==> src/rtl/int_source.sv <==
// int_source: interrupt generator/responder for the CPU interrupt input.
// Optional random gap extension via INT_SOURCE_LFSR_EN.
module int_source #(
   parameter logic [31:0] ACK_ADDR    = 32'h0000_7F20,
   parameter int unsigned MIN_GAP     = 16,
   parameter logic [7:0]  GAP_MASK    = 8'h3F,
   parameter int unsigned TIMEOUT     = 1024,
   parameter int unsigned HOLD_CYCLES = 2,
   parameter logic [31:0] SEED        = 32'h0000_0001
) (
   input  logic        clk,
   input  logic        reset,
   input  logic        enable,
   input  logic        pulse_mode,
   input  logic [31:0] m_int_addr,
   input  logic [3:0]  m_int_byteen,
   output logic        interrupt,
   output logic        busy,
   output logic        err_timeout,
   output logic        err_spurious,
   output logic [15:0] irq_count,
   output logic [15:0] ack_count,
   output logic [15:0] ack_latency
);

   typedef enum logic [2:0] {
      IDLE,
      GAP,
      ASSERT,
      WAIT_ACK,
      HOLD
   } state_t;

   localparam logic [15:0] HOLD_INIT = 16'(HOLD_CYCLES - 1);
   localparam logic [15:0] TO_LAST   = 16'(TIMEOUT - 1);
   localparam logic [15:0] SAT       = 16'hFFFF;

   state_t      state;
   state_t      nxt_state;
   logic [15:0] cnt;
   logic [15:0] nxt_cnt;
   logic [15:0] lat;
   logic [15:0] nxt_lat;
   logic        mode_q;
   logic        nxt_mode;
   logic        nxt_int;
   logic        nxt_eto;
   logic        nxt_esp;
   logic [15:0] nxt_irq;
   logic [15:0] nxt_ack;
   logic [15:0] nxt_alat;
   logic        gap_enter;
   logic        ack;
   logic [15:0] gap_len;
   logic [15:0] gap_init;
   logic        unused_bits;

   // Acknowledge is a write of any width to the ack word.
   assign ack = (m_int_addr[31:2] == ACK_ADDR[31:2]) &&
                (m_int_byteen != 4'h0);

`ifdef INT_SOURCE_LFSR_EN
   logic [31:0] lfsr;
   logic [31:0] lfsr_step;

   assign lfsr_step = {1'b0, lfsr[31:1]} ^
                      (lfsr[0] ? 32'h8020_0003 : 32'h0000_0000);
   assign gap_len   = 16'(MIN_GAP) + {8'h00, lfsr[7:0] & GAP_MASK};
   assign unused_bits = ^m_int_addr[1:0];

   // Galois LFSR, advanced once per GAP entry.
   always_ff @(posedge clk or posedge reset) begin
      if (reset) begin
         lfsr <= SEED;
      end else if (gap_enter) begin
         lfsr <= lfsr_step;
      end
   end
`else
   assign gap_len     = 16'(MIN_GAP);
   assign unused_bits = ^{m_int_addr[1:0], SEED, GAP_MASK, gap_enter};
`endif

   assign gap_init = gap_len - 16'd1;
   assign busy     = (state != IDLE);

   // Next-state and next-value logic for FSM and datapath.
   always_comb begin
      nxt_state = state;
      nxt_cnt   = cnt;
      nxt_lat   = lat;
      nxt_mode  = mode_q;
      nxt_int   = interrupt;
      nxt_eto   = err_timeout;
      nxt_esp   = err_spurious;
      nxt_irq   = irq_count;
      nxt_ack   = ack_count;
      nxt_alat  = ack_latency;
      gap_enter = 1'b0;
      unique case (state)
         IDLE: begin
            if (ack) begin
               nxt_esp = 1'b1;
            end
            if (enable) begin
               nxt_state = GAP;
               nxt_cnt   = gap_init;
               gap_enter = 1'b1;
            end
         end
         GAP: begin
            if (ack) begin
               nxt_esp = 1'b1;
            end
            if (!enable) begin
               nxt_state = IDLE;
            end else if (cnt == 16'd0) begin
               nxt_state = ASSERT;
               nxt_int   = 1'b1;
               nxt_lat   = 16'd0;
               nxt_mode  = pulse_mode;
               if (irq_count != SAT) begin
                  nxt_irq = irq_count + 16'd1;
               end
            end else begin
               nxt_cnt = cnt - 16'd1;
            end
         end
         ASSERT, WAIT_ACK: begin
            nxt_lat = lat + 16'd1;
            if (ack) begin
               nxt_state = HOLD;
               nxt_cnt   = HOLD_INIT;
               nxt_int   = 1'b0;
               nxt_alat  = lat + 16'd1;
               if (ack_count != SAT) begin
                  nxt_ack = ack_count + 16'd1;
               end
            end else if (lat == TO_LAST) begin
               nxt_state = HOLD;
               nxt_cnt   = HOLD_INIT;
               nxt_int   = 1'b0;
               nxt_eto   = 1'b1;
            end else if (state == ASSERT && mode_q) begin
               nxt_state = WAIT_ACK;
               nxt_int   = 1'b0;
            end
         end
         HOLD: begin
            if (ack) begin
               nxt_esp = 1'b1;
            end
            if (cnt == 16'd0) begin
               if (enable) begin
                  nxt_state = GAP;
                  nxt_cnt   = gap_init;
                  gap_enter = 1'b1;
               end else begin
                  nxt_state = IDLE;
               end
            end else begin
               nxt_cnt = cnt - 16'd1;
            end
         end
         default: begin
            nxt_state = IDLE;
            nxt_int   = 1'b0;
         end
      endcase
   end

   // State and datapath registers.
   always_ff @(posedge clk or posedge reset) begin
      if (reset) begin
         state        <= IDLE;
         cnt          <= 16'd0;
         lat          <= 16'd0;
         mode_q       <= 1'b0;
         interrupt    <= 1'b0;
         err_timeout  <= 1'b0;
         err_spurious <= 1'b0;
         irq_count    <= 16'd0;
         ack_count    <= 16'd0;
         ack_latency  <= 16'd0;
      end else begin
         state        <= nxt_state;
         cnt          <= nxt_cnt;
         lat          <= nxt_lat;
         mode_q       <= nxt_mode;
         interrupt    <= nxt_int;
         err_timeout  <= nxt_eto;
         err_spurious <= nxt_esp;
         irq_count    <= nxt_irq;
         ack_count    <= nxt_ack;
         ack_latency  <= nxt_alat;
      end
   end

endmodule

==> config.mk <==
export PLATFORM = ihp-sg13g2
export DESIGN_NAME = int_source
export DESIGN_NICKNAME = d
export VERILOG_FILES = /design/src/rtl/int_source.sv
export SDC_FILE = /design/constraint.sdc
export NUM_CORES = 1
export LEC_CHECK = 0
export BUFFER_PORTS_ARGS = -buffer_cell sg13g2_buf_2
export CAP_MARGIN = 20
export CELL_PAD_IN_SITES_DETAIL_PLACEMENT = 2
export CELL_PAD_IN_SITES_GLOBAL_PLACEMENT = 2
export CORE_ASPECT_RATIO = 1.75
export CORE_MARGIN = 22
export CORE_UTILIZATION = 40
export DETAILED_ROUTE_END_ITERATION = 8
export PLACE_DENSITY = 0.9
export SLEW_MARGIN = 20
export SYNTH_ARGS = -nofsm -noshare
export SYNTH_HDL_FRONTEND = slang
export SYNTH_SLANG_ARGS = --single-unit
export TNS_END_PERCENT = 100
==> constraint.sdc <==
create_clock -name clk -period 6.8 [get_ports clk]
set_clock_uncertainty 0.15 [all_clocks]
set_input_delay 1.7 -clock clk [delete_from_list [all_inputs] [get_ports clk]]
set_output_delay 1.7 -clock clk [all_outputs]
set_load 0.02 [all_outputs]
# --- Yosys cells after proc, flatten, opt, wreduce, memory -nomap -nowiden ---
# Cells that the tools add are included.
word_totals:
  regBits: 87
  input_bits: 40
  output_inout_bits: 52
  elab_cells: 78
op_classes:
  n_addsub: 4
  n_eq_ne: 16
  muxes: 25
  bitwise_logic: 2
  n_reduce_logical: 21
ops:
  columns: ["op", "n"]
  rows:
  - ["2-to-1 mux 16 bit", 8]
  - ["case mux 16 bit (4 select lines)", 1]
  - ["adder 16 x 1 -> 16 bit, second input constant", 3]
  - ["!= test 16 bit, second input constant", 2]
  - ["case mux 16 bit (2 select lines)", 1]
  - ["== test 30 x 13 -> 1 bit, second input constant", 1]
  - ["2-to-1 mux 3 bit", 7]
  - ["== test 16 x 10 -> 1 bit, second input constant", 1]
  - ["logical NOT 16 bit", 1]
  - ["AND reduction 4 bit", 4]
  - ["subtractor 16 x 1 -> 16 bit, second input constant", 1]
  - ["case mux 3 bit (4 select lines)", 1]
  - ["AND reduction 3 bit", 4]
  - ["!= test 2 bit, second input constant", 5]
  - ["nonzero test 4 bit", 2]
  - ["== test 3 x 2 -> 1 bit, second input constant", 2]
  - ["2-to-1 mux 1 bit", 6]
  - ["!= test 3 bit, second input constant", 2]
  - ["!= test 4 bit, second input constant", 1]
  - ["AND reduction 2 bit", 2]
  - ["OR reduction 2 bit", 2]
  - ["== test 3 x 1 -> 1 bit, second input constant", 1]
  - ["== test 3 bit, second input constant", 1]
  - ["logical NOT 3 bit", 1]
  - ["other kinds (6)", 8]

# --- Logic depth before layout (Yosys ltp) ---
# Gate-level depths: netlist of the first run.
logic_depth:
  ltp_word: 6
  ltp_mapped: 9

# --- Worst setup path after synthesis of the first run ---
# OpenSTA, ideal clock, no wires.
synth_timing:
  kind: "input -> register"
  from: "input m_int_addr[19]"
  to: "register ack_count[14]"
  setup_time_ps: 122
  arrival_ps: 2793
  required_time_ps: 6528
  setup_slack_ps: 3735
  stages: 7
  path_buffers: 1
  cell_sequence: "nor4_1 nand3_1 nor4_2 and2_1 buf_1 and4_1 mux2_1"
synth_between:
  elab_chain_cells: 3
synth_lines:
  columns: ["item", "line", "rtl"]
  rows:
  - ["start, declared", "15", "input logic [31:0] m_int_addr,"]
  - ["== test 30 x 13 -> 1 bit", "59", "assign ack = (m_int_addr[31:2] == ACK_ADDR[31:2]) &&"]
  - ["logical AND 1 bit", "59", null]
  - ["AND reduction 3 bit (no line)", null, null]
  - ["end signal, assigned", "194", "ack_count <= nxt_ack;"]
  - ["end, declared", "22", "output logic [15:0] ack_count,"]
# No other way between the ends.
# A chain may end at the register's enable or synchronous reset.

# --- Worst setup path after layout of the first run ---
layout_timing:
  from: "input m_int_addr[23]"
  to: "register cnt[10]"
layout_between:
  elab_chain_cells: 4
  word_cells_on_any_way: 6
  cone_classes: "eq/ne (2); mux (2); reduce/logical (2)"
layout_lines:
  columns: ["item", "line", "rtl"]
  rows:
  - ["== test 30 x 13 -> 1 bit *", "59", null]
  - ["logical AND 1 bit *", "59", null]
  - ["!= test 3 bit (no line) or 2-to-1 mux 16 bit (tied branches)", null, null]
  - ["AND reduction 4 bit (no line) or case mux 16 bit (4 select lines) (tied branches)", null, null]
  - ["end signal, assigned", "187", "cnt <= nxt_cnt;"]
  - ["end, declared", "40", "logic [15:0] cnt;"]
# Every way passes the cells marked *; elsewhere a longest branch is shown, timed or not.

==> results of run 1 <==
==> area by class of cell <==
cell class | count | area, um^2 | share of cell area
Sequential cell | 87 | 4260 | 0.420
Clock buffer | 17 | 749 | 0.0739
Clock inverter | 9 | 49.0 | 0.00483
Timing Repair Buffer | 124 | 1060 | 0.105
Inverter | 26 | 142 | 0.0140
Multi-Input combinational cell | 376 | 3870 | 0.382
==> per-layer routing <==
metal / global-route usage / part of all wire / vias up
Metal1: - / - / 2106
Metal2: 0.226 / 0.60 / 2033
Metal3: 0.101 / 0.37 / 101
Metal4: 0.00342 / 0.032 / 0
Metal5: 0 / 0 / -
==> cell usage in the layout (no fill, tap or decap), types with 2 or more instances in the layout <==
master    instances
a21o_1           13
a21oi_1          22
a221oi_1          5
a22oi_1          13
and2_1           15
and3_1            4
and4_1            6
buf_1            35
buf_16           16
buf_2            89
dfrbpq_1         87
inv_1            35
mux2_1            7
nand2_1          48
nand2b_1         15
nand3_1          21
nand3b_1          4
nand4_1          12
nor2_1           37
nor2_2            2
nor2b_1           5
nor3_1           15
nor3_2            5
nor4_1            8
nor4_2            4
o21ai_1          63
or2_1             2
or4_1             3
xnor2_1          28
xor2_1           16
==> where the power goes <==
part / switching (uW) / internal (uW)
Sequential: 52.6 / 781
Combinational: 219 / 122
Clock: 167 / 356
==> registers in the layout, indices dropped and copies added, names as in the netlist <==
name and cells:
ack_count 16, ack_latency 16, cnt 16, err_spurious 1, err_timeout 1, interrupt 1, irq_count 16, lat 16
mode_q 1, state 3
==> worst paths after layout <==
check / from / to / slack, ns / cells after the start
worst max-delay path: m_int_addr[23] / cnt[10] / 3.31 / 8
worst max register to register: cnt[0] / lat[4] / 4.51 / 8
min in group asynchronous: reset / irq_count[3] / 1.59 / 2
worst min register to register: err_spurious / err_spurious / 0.13 / 1
max in group asynchronous: reset / cnt[1] / 3.83 / 6
worst min-delay path: err_spurious / err_spurious / 0.13 / 1
==> through the flow <==
| stage | cells | setup WS (ns) | util |
|---|---|---|---|
| 6_report | 639 | 3.31 | 0.476 |
| 5_1_grt | 639 | 3.10 | 0.476 |
| 4_1_cts | 639 | 3.25 | 0.476 |
| 3_5_place_dp | 613 | 2.94 | 0.439 |
| 3_3_place_gp | 613 | 2.98 | 0.439 |
| 2_1_floorplan | 525 | 3.24 | - |
==> worst reg2reg max path, stage by stage, from the launching register on <==
cell and delay [ns]:
dfrbpq_1 0.25, nor4_2 0.39, nand2_2 0.26, nor4_2 0.38, nor2_2 0.16, buf_1 0.16, buf_1 0.18, a21o_1 0.14
a21o_1 0.11
==> logic make-up (layout without fill, tap and decap cells) <==
family	Yosys count	count (layout)
AO/OA/AOI/OAI	117	117
XOR/XNOR	44	44
buffers and inverters	62	176
flip-flops	87	87
multiplexers	7	7
AND/OR/NAND/NOR	208	208
==> results.md, run 1 <==
- Width of the die: 155 um
- Max-cap viol count: 0
- Synth top area share: 0.496
- Inserted Diodes: 0
- Hold crit path type: reg -> reg
- Port bufs: 89
- Yosys reg bits: between 80 and 90
- Post-synthesis sequential area ratio: 0.496
- Fillers: 1376
- Postcts setup bufs: 0
- Layout net count: 672
- Chip height: around 240 um
- Setup TNS: 0 ns
- # DRC: 0
- DR vias/cell: approximately 6.6
- DR pass1 iterations: 4
- Tapcells: 0
- CP Capture Type: register
- Hold_ws: 0.134 ns
- Max-slew headroom: 0.788
- Metal3 Wirelength: 7730 um
- CTS sink count: 87
- Placed wire-length estimate: ~16000 um
- Mux share of post-synthesis cell area: 0.0148
- Max-fanout violation count: 1
- Worst-Skew Late Latency: ~0.30 ns
- CTS Hold Bufs: 0
- Arr. time, crit path: 3.51 ns
- Core Region: 21300 um^2
- Fin. max-slew vios: 0
- Post-CTS sizing: 0
- Ys flop type: dfrbpq_1
- Setup CP Type: in -> reg
- Reg clk slew, reported paths: 0.03 ns
- Pin count of the biggest net entering global routing: 17
- Die Area: approximately 37000 um^2
- Netlist cell types: 34
- WL final: about 21000 um
- Leak Pwr: approximately 0.74 uW
- Design Power: 1700 uW
- Main combinational cell family by area after synthesis: simple AND/OR/NAND/NOR gates
- RSZ-0062 raised after global routing: no
- TritonCTS buffer count: 17
- Gate Count Post-Synth: 525
- Post-synthesis xor/xnor area fraction: 0.0743
- Avg Cell Area, Syn: 16.4 um^2
- Most frequent cell after synthesis: dfrbpq_1
- Root buffer cell: buf_8
- Pwr dens: around 170 nW/um^2
- H-tree Lvls: 4
- WL Metal2: approximately 13000 um
- Antenna Nets Post-Route: 0
- WL Metal4: 675 um
- Yosys warns: 1
- GRT Util Overall: 0.0790
- Slowest CP cell: nor4_2
- Compound-cell area share of the yosys netlist: 0.135
- Post-Syn Nets: 565
- Number of global-route vias before repair: 4462
- CP Buf/Inv Count: 2
- CP delay by family, top: simple AND/OR/NAND/NOR gates
- Top cells by count, synth: dfrbpq_1, o21ai_1, nand2_1
- Global-route wire length before repair: 32700 um
- Max stage delay on crit path: 0.45 ns
- Fmax: 0.286 GHz
- Initial Utilization: 0.404
- CTS tree: built
- Initial antenna violation count: 0
- Status: complete, but fails checks
- Routability cong.: 0.623
- Simple-gate share of the synthesized area: 0.226
- Placed inst area: around 9300 um^2
- Tmin final: 3.49 ns
- Dominant cell type by area after synthesis: dfrbpq_1
- Hold Fails Final Rpt: 0
- Startpoint class of the critical path: primary input
- Initial DRC Count: 240
- Failing checks: max-fanout violations
- Crit Path Max Fanout: 7
- Row count: 51
- WP data required: between 6 and 7 ns
- Largest buffer count on any clock path: 2
- Finished Cell Area: 10100 um^2
- Layout cell share with drive strength beyond 1: 0.186
- Total gr overflow: 0
- Slew of the pin with the lowest slew margin: 0.531 ns
- Synth top area cells: dfrbpq_1, o21ai_1, xnor2_1
- Routed vias: 4240
- WL per Instance: 32.8 um
- CP Cell Sequence: buf_2, nor4_1, nand3_1, nor4_2, nor3_2, a221oi_1, buf_1, a22oi_1
- Io pins: 92
- IR drop worst, VDD: 0.00127 V
- Cell Area, Synth: 8600 um^2
- Setup violators final: 0
- Area grow syn2layout: 17.9%
- Crit share post-route: 0.514
Power figures use the tool's default switching activity.
==> run 2: changes to the inputs <==
- ABC_AREA: default -> 1
- CORE_UTILIZATION: 40 -> 33
- PLACE_DENSITY: 0.9 -> 0.81
- clock period: 6.8 -> 3.1 ns (I/O delays scaled with it)
==> results.md, run 2 <==
- Initial antenna violation count: 0 (unchanged)
- Post-synthesis sequential area ratio: 0.542 (+0.0462)
- Core Util, Final: 0.410 (-0.0663)
- CP Cell Sequence: nor2_2, nand3_1, nor3_2, nand3_1, nor3_2, nand3_1, nor3_2, nand3_1, nor2_2, buf_1, nand3_1, xnor2_1
- Crit Path Max Fanout: 7 (unchanged)
- Io pins: 92 (unchanged)
- Reg2reg start: cnt[0]
- CP delay by family, top: simple AND/OR/NAND/NOR gates
- Number of global-route vias before repair: 3878 (-13%)
- Synth top area cells: dfrbpq_1, nand2_1, xnor2_1
- Leak Pwr: 0.897 uW (+22%)
- Slew of the pin with the lowest slew margin: 0.322 ns (-0.208 ns)
- R2R Setup Slk: 0.41 ns (-4.10 ns)
- DR vias/cell: 5.71 (-14%)
- Max-slew headroom: 0.872 (+0.0831)
- Global-route wire length before repair: 27700 um (-15%)
- Top cells by count, synth: nand2_1, dfrbpq_1, inv_1
- CP Capture Type: register
- Final non-filler cell total: 608 (-4.9%)
- CTS Hold Bufs: 0 (unchanged)
- Tapcells: 0 (unchanged)
- Fin. max-slew vios: 0 (unchanged)
- Hold Fails Final Rpt: 0 (unchanged)
- Pin count of the biggest net entering global routing: 17 (unchanged)
- Total gr overflow: 0 (unchanged)
- Arr. time, crit path: 2.72 ns (-0.79 ns)
- Finished Cell Area: 9540 um^2 (-5.9%)
- H-tree Lvls: 4 (unchanged)
- Area grow syn2layout: 21.3%
- Layout cell share with drive strength beyond 1: 0.197 (+0.0111)
- Fmax: roughly 0.37 GHz
- Leading cell type in the layout, fill and taps excluded: nand2_1
- Row count: 53 (+3.9%)
- Yosys reg bits: 87 (unchanged)
- Cell Area, Synth: 7860 um^2 (-8.5%)
- Failing checks: max-fanout violations
- Setup CP Type: reg -> reg
- # DRC: 0 (unchanged)
- Antenna Nets Post-Route: 0 (unchanged)
- Worst R2R End: irq_count[9]
- Design Power: 3580 uW (+110%)
- Yosys warns: 1 (unchanged)
- Core Region: 23300 um^2 (+9.3%)
- Reg clk slew, reported paths: 0.03 ns (about the same)
- Port bufs: 89 (unchanged)
- Placed cells: 582 (-5.1%)
- Routed vias: 3470 (-18%)
- Metal3 Wirelength: 6260 um (-19%)
- Hold Path Stages: 1 (unchanged)
- RSZ-0062 raised after global routing: no
- Pwr dens: 375 nW/um^2 (+120%)
- WL Metal4: 90 um (-87%)
- Worst-Skew Late Latency: 0.30 ns (about the same)
- CTS sink count: 87 (unchanged)
- WL per Instance: 28.9 um (-12%)
- Synth top area share: 0.542 (+0.0462)
- Chip height: 248 um (+4.3%)
- Status: complete, but fails checks
- GRT Util Overall: 0.0627 (-0.0163)
- Setup TNS: 0 ns (unchanged)
- Tmin final: 2.69 ns
- Placed inst area: 8740 um^2 (-6.4%)
- Avg Cell Area, Syn: 16.5 um^2 (+0.68%)
- Layout net count: 641 (-4.6%)
- Worst R2R Path Depth: 12 (+4)
- Stages on worst setup path: 12 (+4)
- Ys flop type: dfrbpq_1
- Post-Syn Nets: 517 (-8.5%)
- CTS tree: built
- Width of the die: 161 um (+3.8%)
- Netlist cell types: 29 (-15%)
- WP data required: 3.13 ns (-3.68 ns)
- Crit share post-route: 0.869
- Max-cap viol count: 0 (unchanged)
- Hold crit path type: reg -> reg
- TritonCTS buffer count: 17 (unchanged)
- Slowest CP cell: nand3_1
- CP Buf/Inv Count: 1 (-1)
- Die Area: 39900 um^2 (+8.3%)
- Most frequent cells in the layout: nand2_1, buf_2, dfrbpq_1
- IR drop worst, VDD: 0.00749 V (+490%)
- Post-CTS sizing: 0 (unchanged)
- DR pass1 iterations: 4 (unchanged)
- Dominant cell type by area after synthesis: dfrbpq_1
- Routability cong.: 0.524 (-16%)
- Most frequent cell after synthesis: nand2_1
- Max-fanout violation count: 1 (unchanged)
- Initial Utilization: 0.338 (-0.0660)
- Inserted Diodes: 0 (unchanged)
- Root buffer cell: buf_8
- Postcts setup bufs: 0 (unchanged)
- Largest buffer count on any clock path: 2 (unchanged)
- Critical Path Most Common Cell: nand3_1
- WL Metal2: 11200 um (-11%)
- Startpoint class of the critical path: register
- Setup violators final: 0 (unchanged)
- Max stage delay on crit path: 0.27 ns (-0.18 ns)
- Worst Hold End: err_timeout
- Initial DRC Count: 161 (-33%)
- Fillers: 1553 (+13%)
- Placed wire-length estimate: 14100 um (-11%)
- Gate Count Post-Synth: 477 (-9.1%)
- Min-delay src: err_timeout
- WL final: 17600 um (-16%)
run 2: cell types whose count changed after synthesis, moves of 6 or more:
cell	change
nor3_1	-12
a22oi_1	-11
mux2_1	+9
nor2b_1	+6
buf_2	-6
and2_1	-12
o21ai_1	-40
a21o_1	-12
nand2_1	+45
inv_1	+30
buf_1	-20
nand4_1	-7
run 2: final cells by class:
| class | count | area [um^2] | share of cell area |
|---|---|---|---|
| clock inverter | 9 | 49.0 | 0.00513 |
| sequential | 87 | 4260 | 0.447 |
| multi-input combinational | 323 | 3170 | 0.332 |
| inverter | 57 | 312 | 0.0327 |
| timing repair buffer | 115 | 1000 | 0.105 |
| clock buffer | 17 | 749 | 0.0785 |
run 2: cell families after synthesis:
logic type,share of synthesized area
XOR/XNOR,0.0831
AND/OR/NAND/NOR,0.227
flip-flops,0.542
multiplexers,0.0369
AO/OA/AOI/OAI,0.0563
buffers and inverters,0.0549
run 2: report_power, final:
group | total (uW) | internal, uW | switching (uW)
Clock | 1150 | 780 | 364
Combinational | 609 | 219 | 390
Sequential | 1830 | 1740 | 85.8
Total | 3580 | 2740 | 840
run 2: layer usage:
metal,part of all wire,GRT usage,up-vias
Metal1,-,-,1854
Metal2,0.64,0.184,1596
Metal3,0.36,0.0797,20
Metal4,0.0051,0,0
Metal5,0,0,-
run 2: metrics by stage:
step	hold slack (ns)	setup WS [ns]
CTS	0.137	0.339
finish	0.134	0.408
global placement	0.126	0.300
global route	0.152	0.0534
floorplan	0.121	0.462
detailed placement	0.134	0.224
run 2: worst max-delay path by stage:
stage              startpoint            end
2_1_floorplan           reset   ack_count[0]
3_3_place_gp   m_int_addr[20]  ack_count[10]
3_5_place_dp   m_int_addr[20]  ack_count[10]
4_1_cts                cnt[0]   irq_count[8]
5_1_grt                cnt[0]   irq_count[8]
6_report               cnt[0]   irq_count[9]
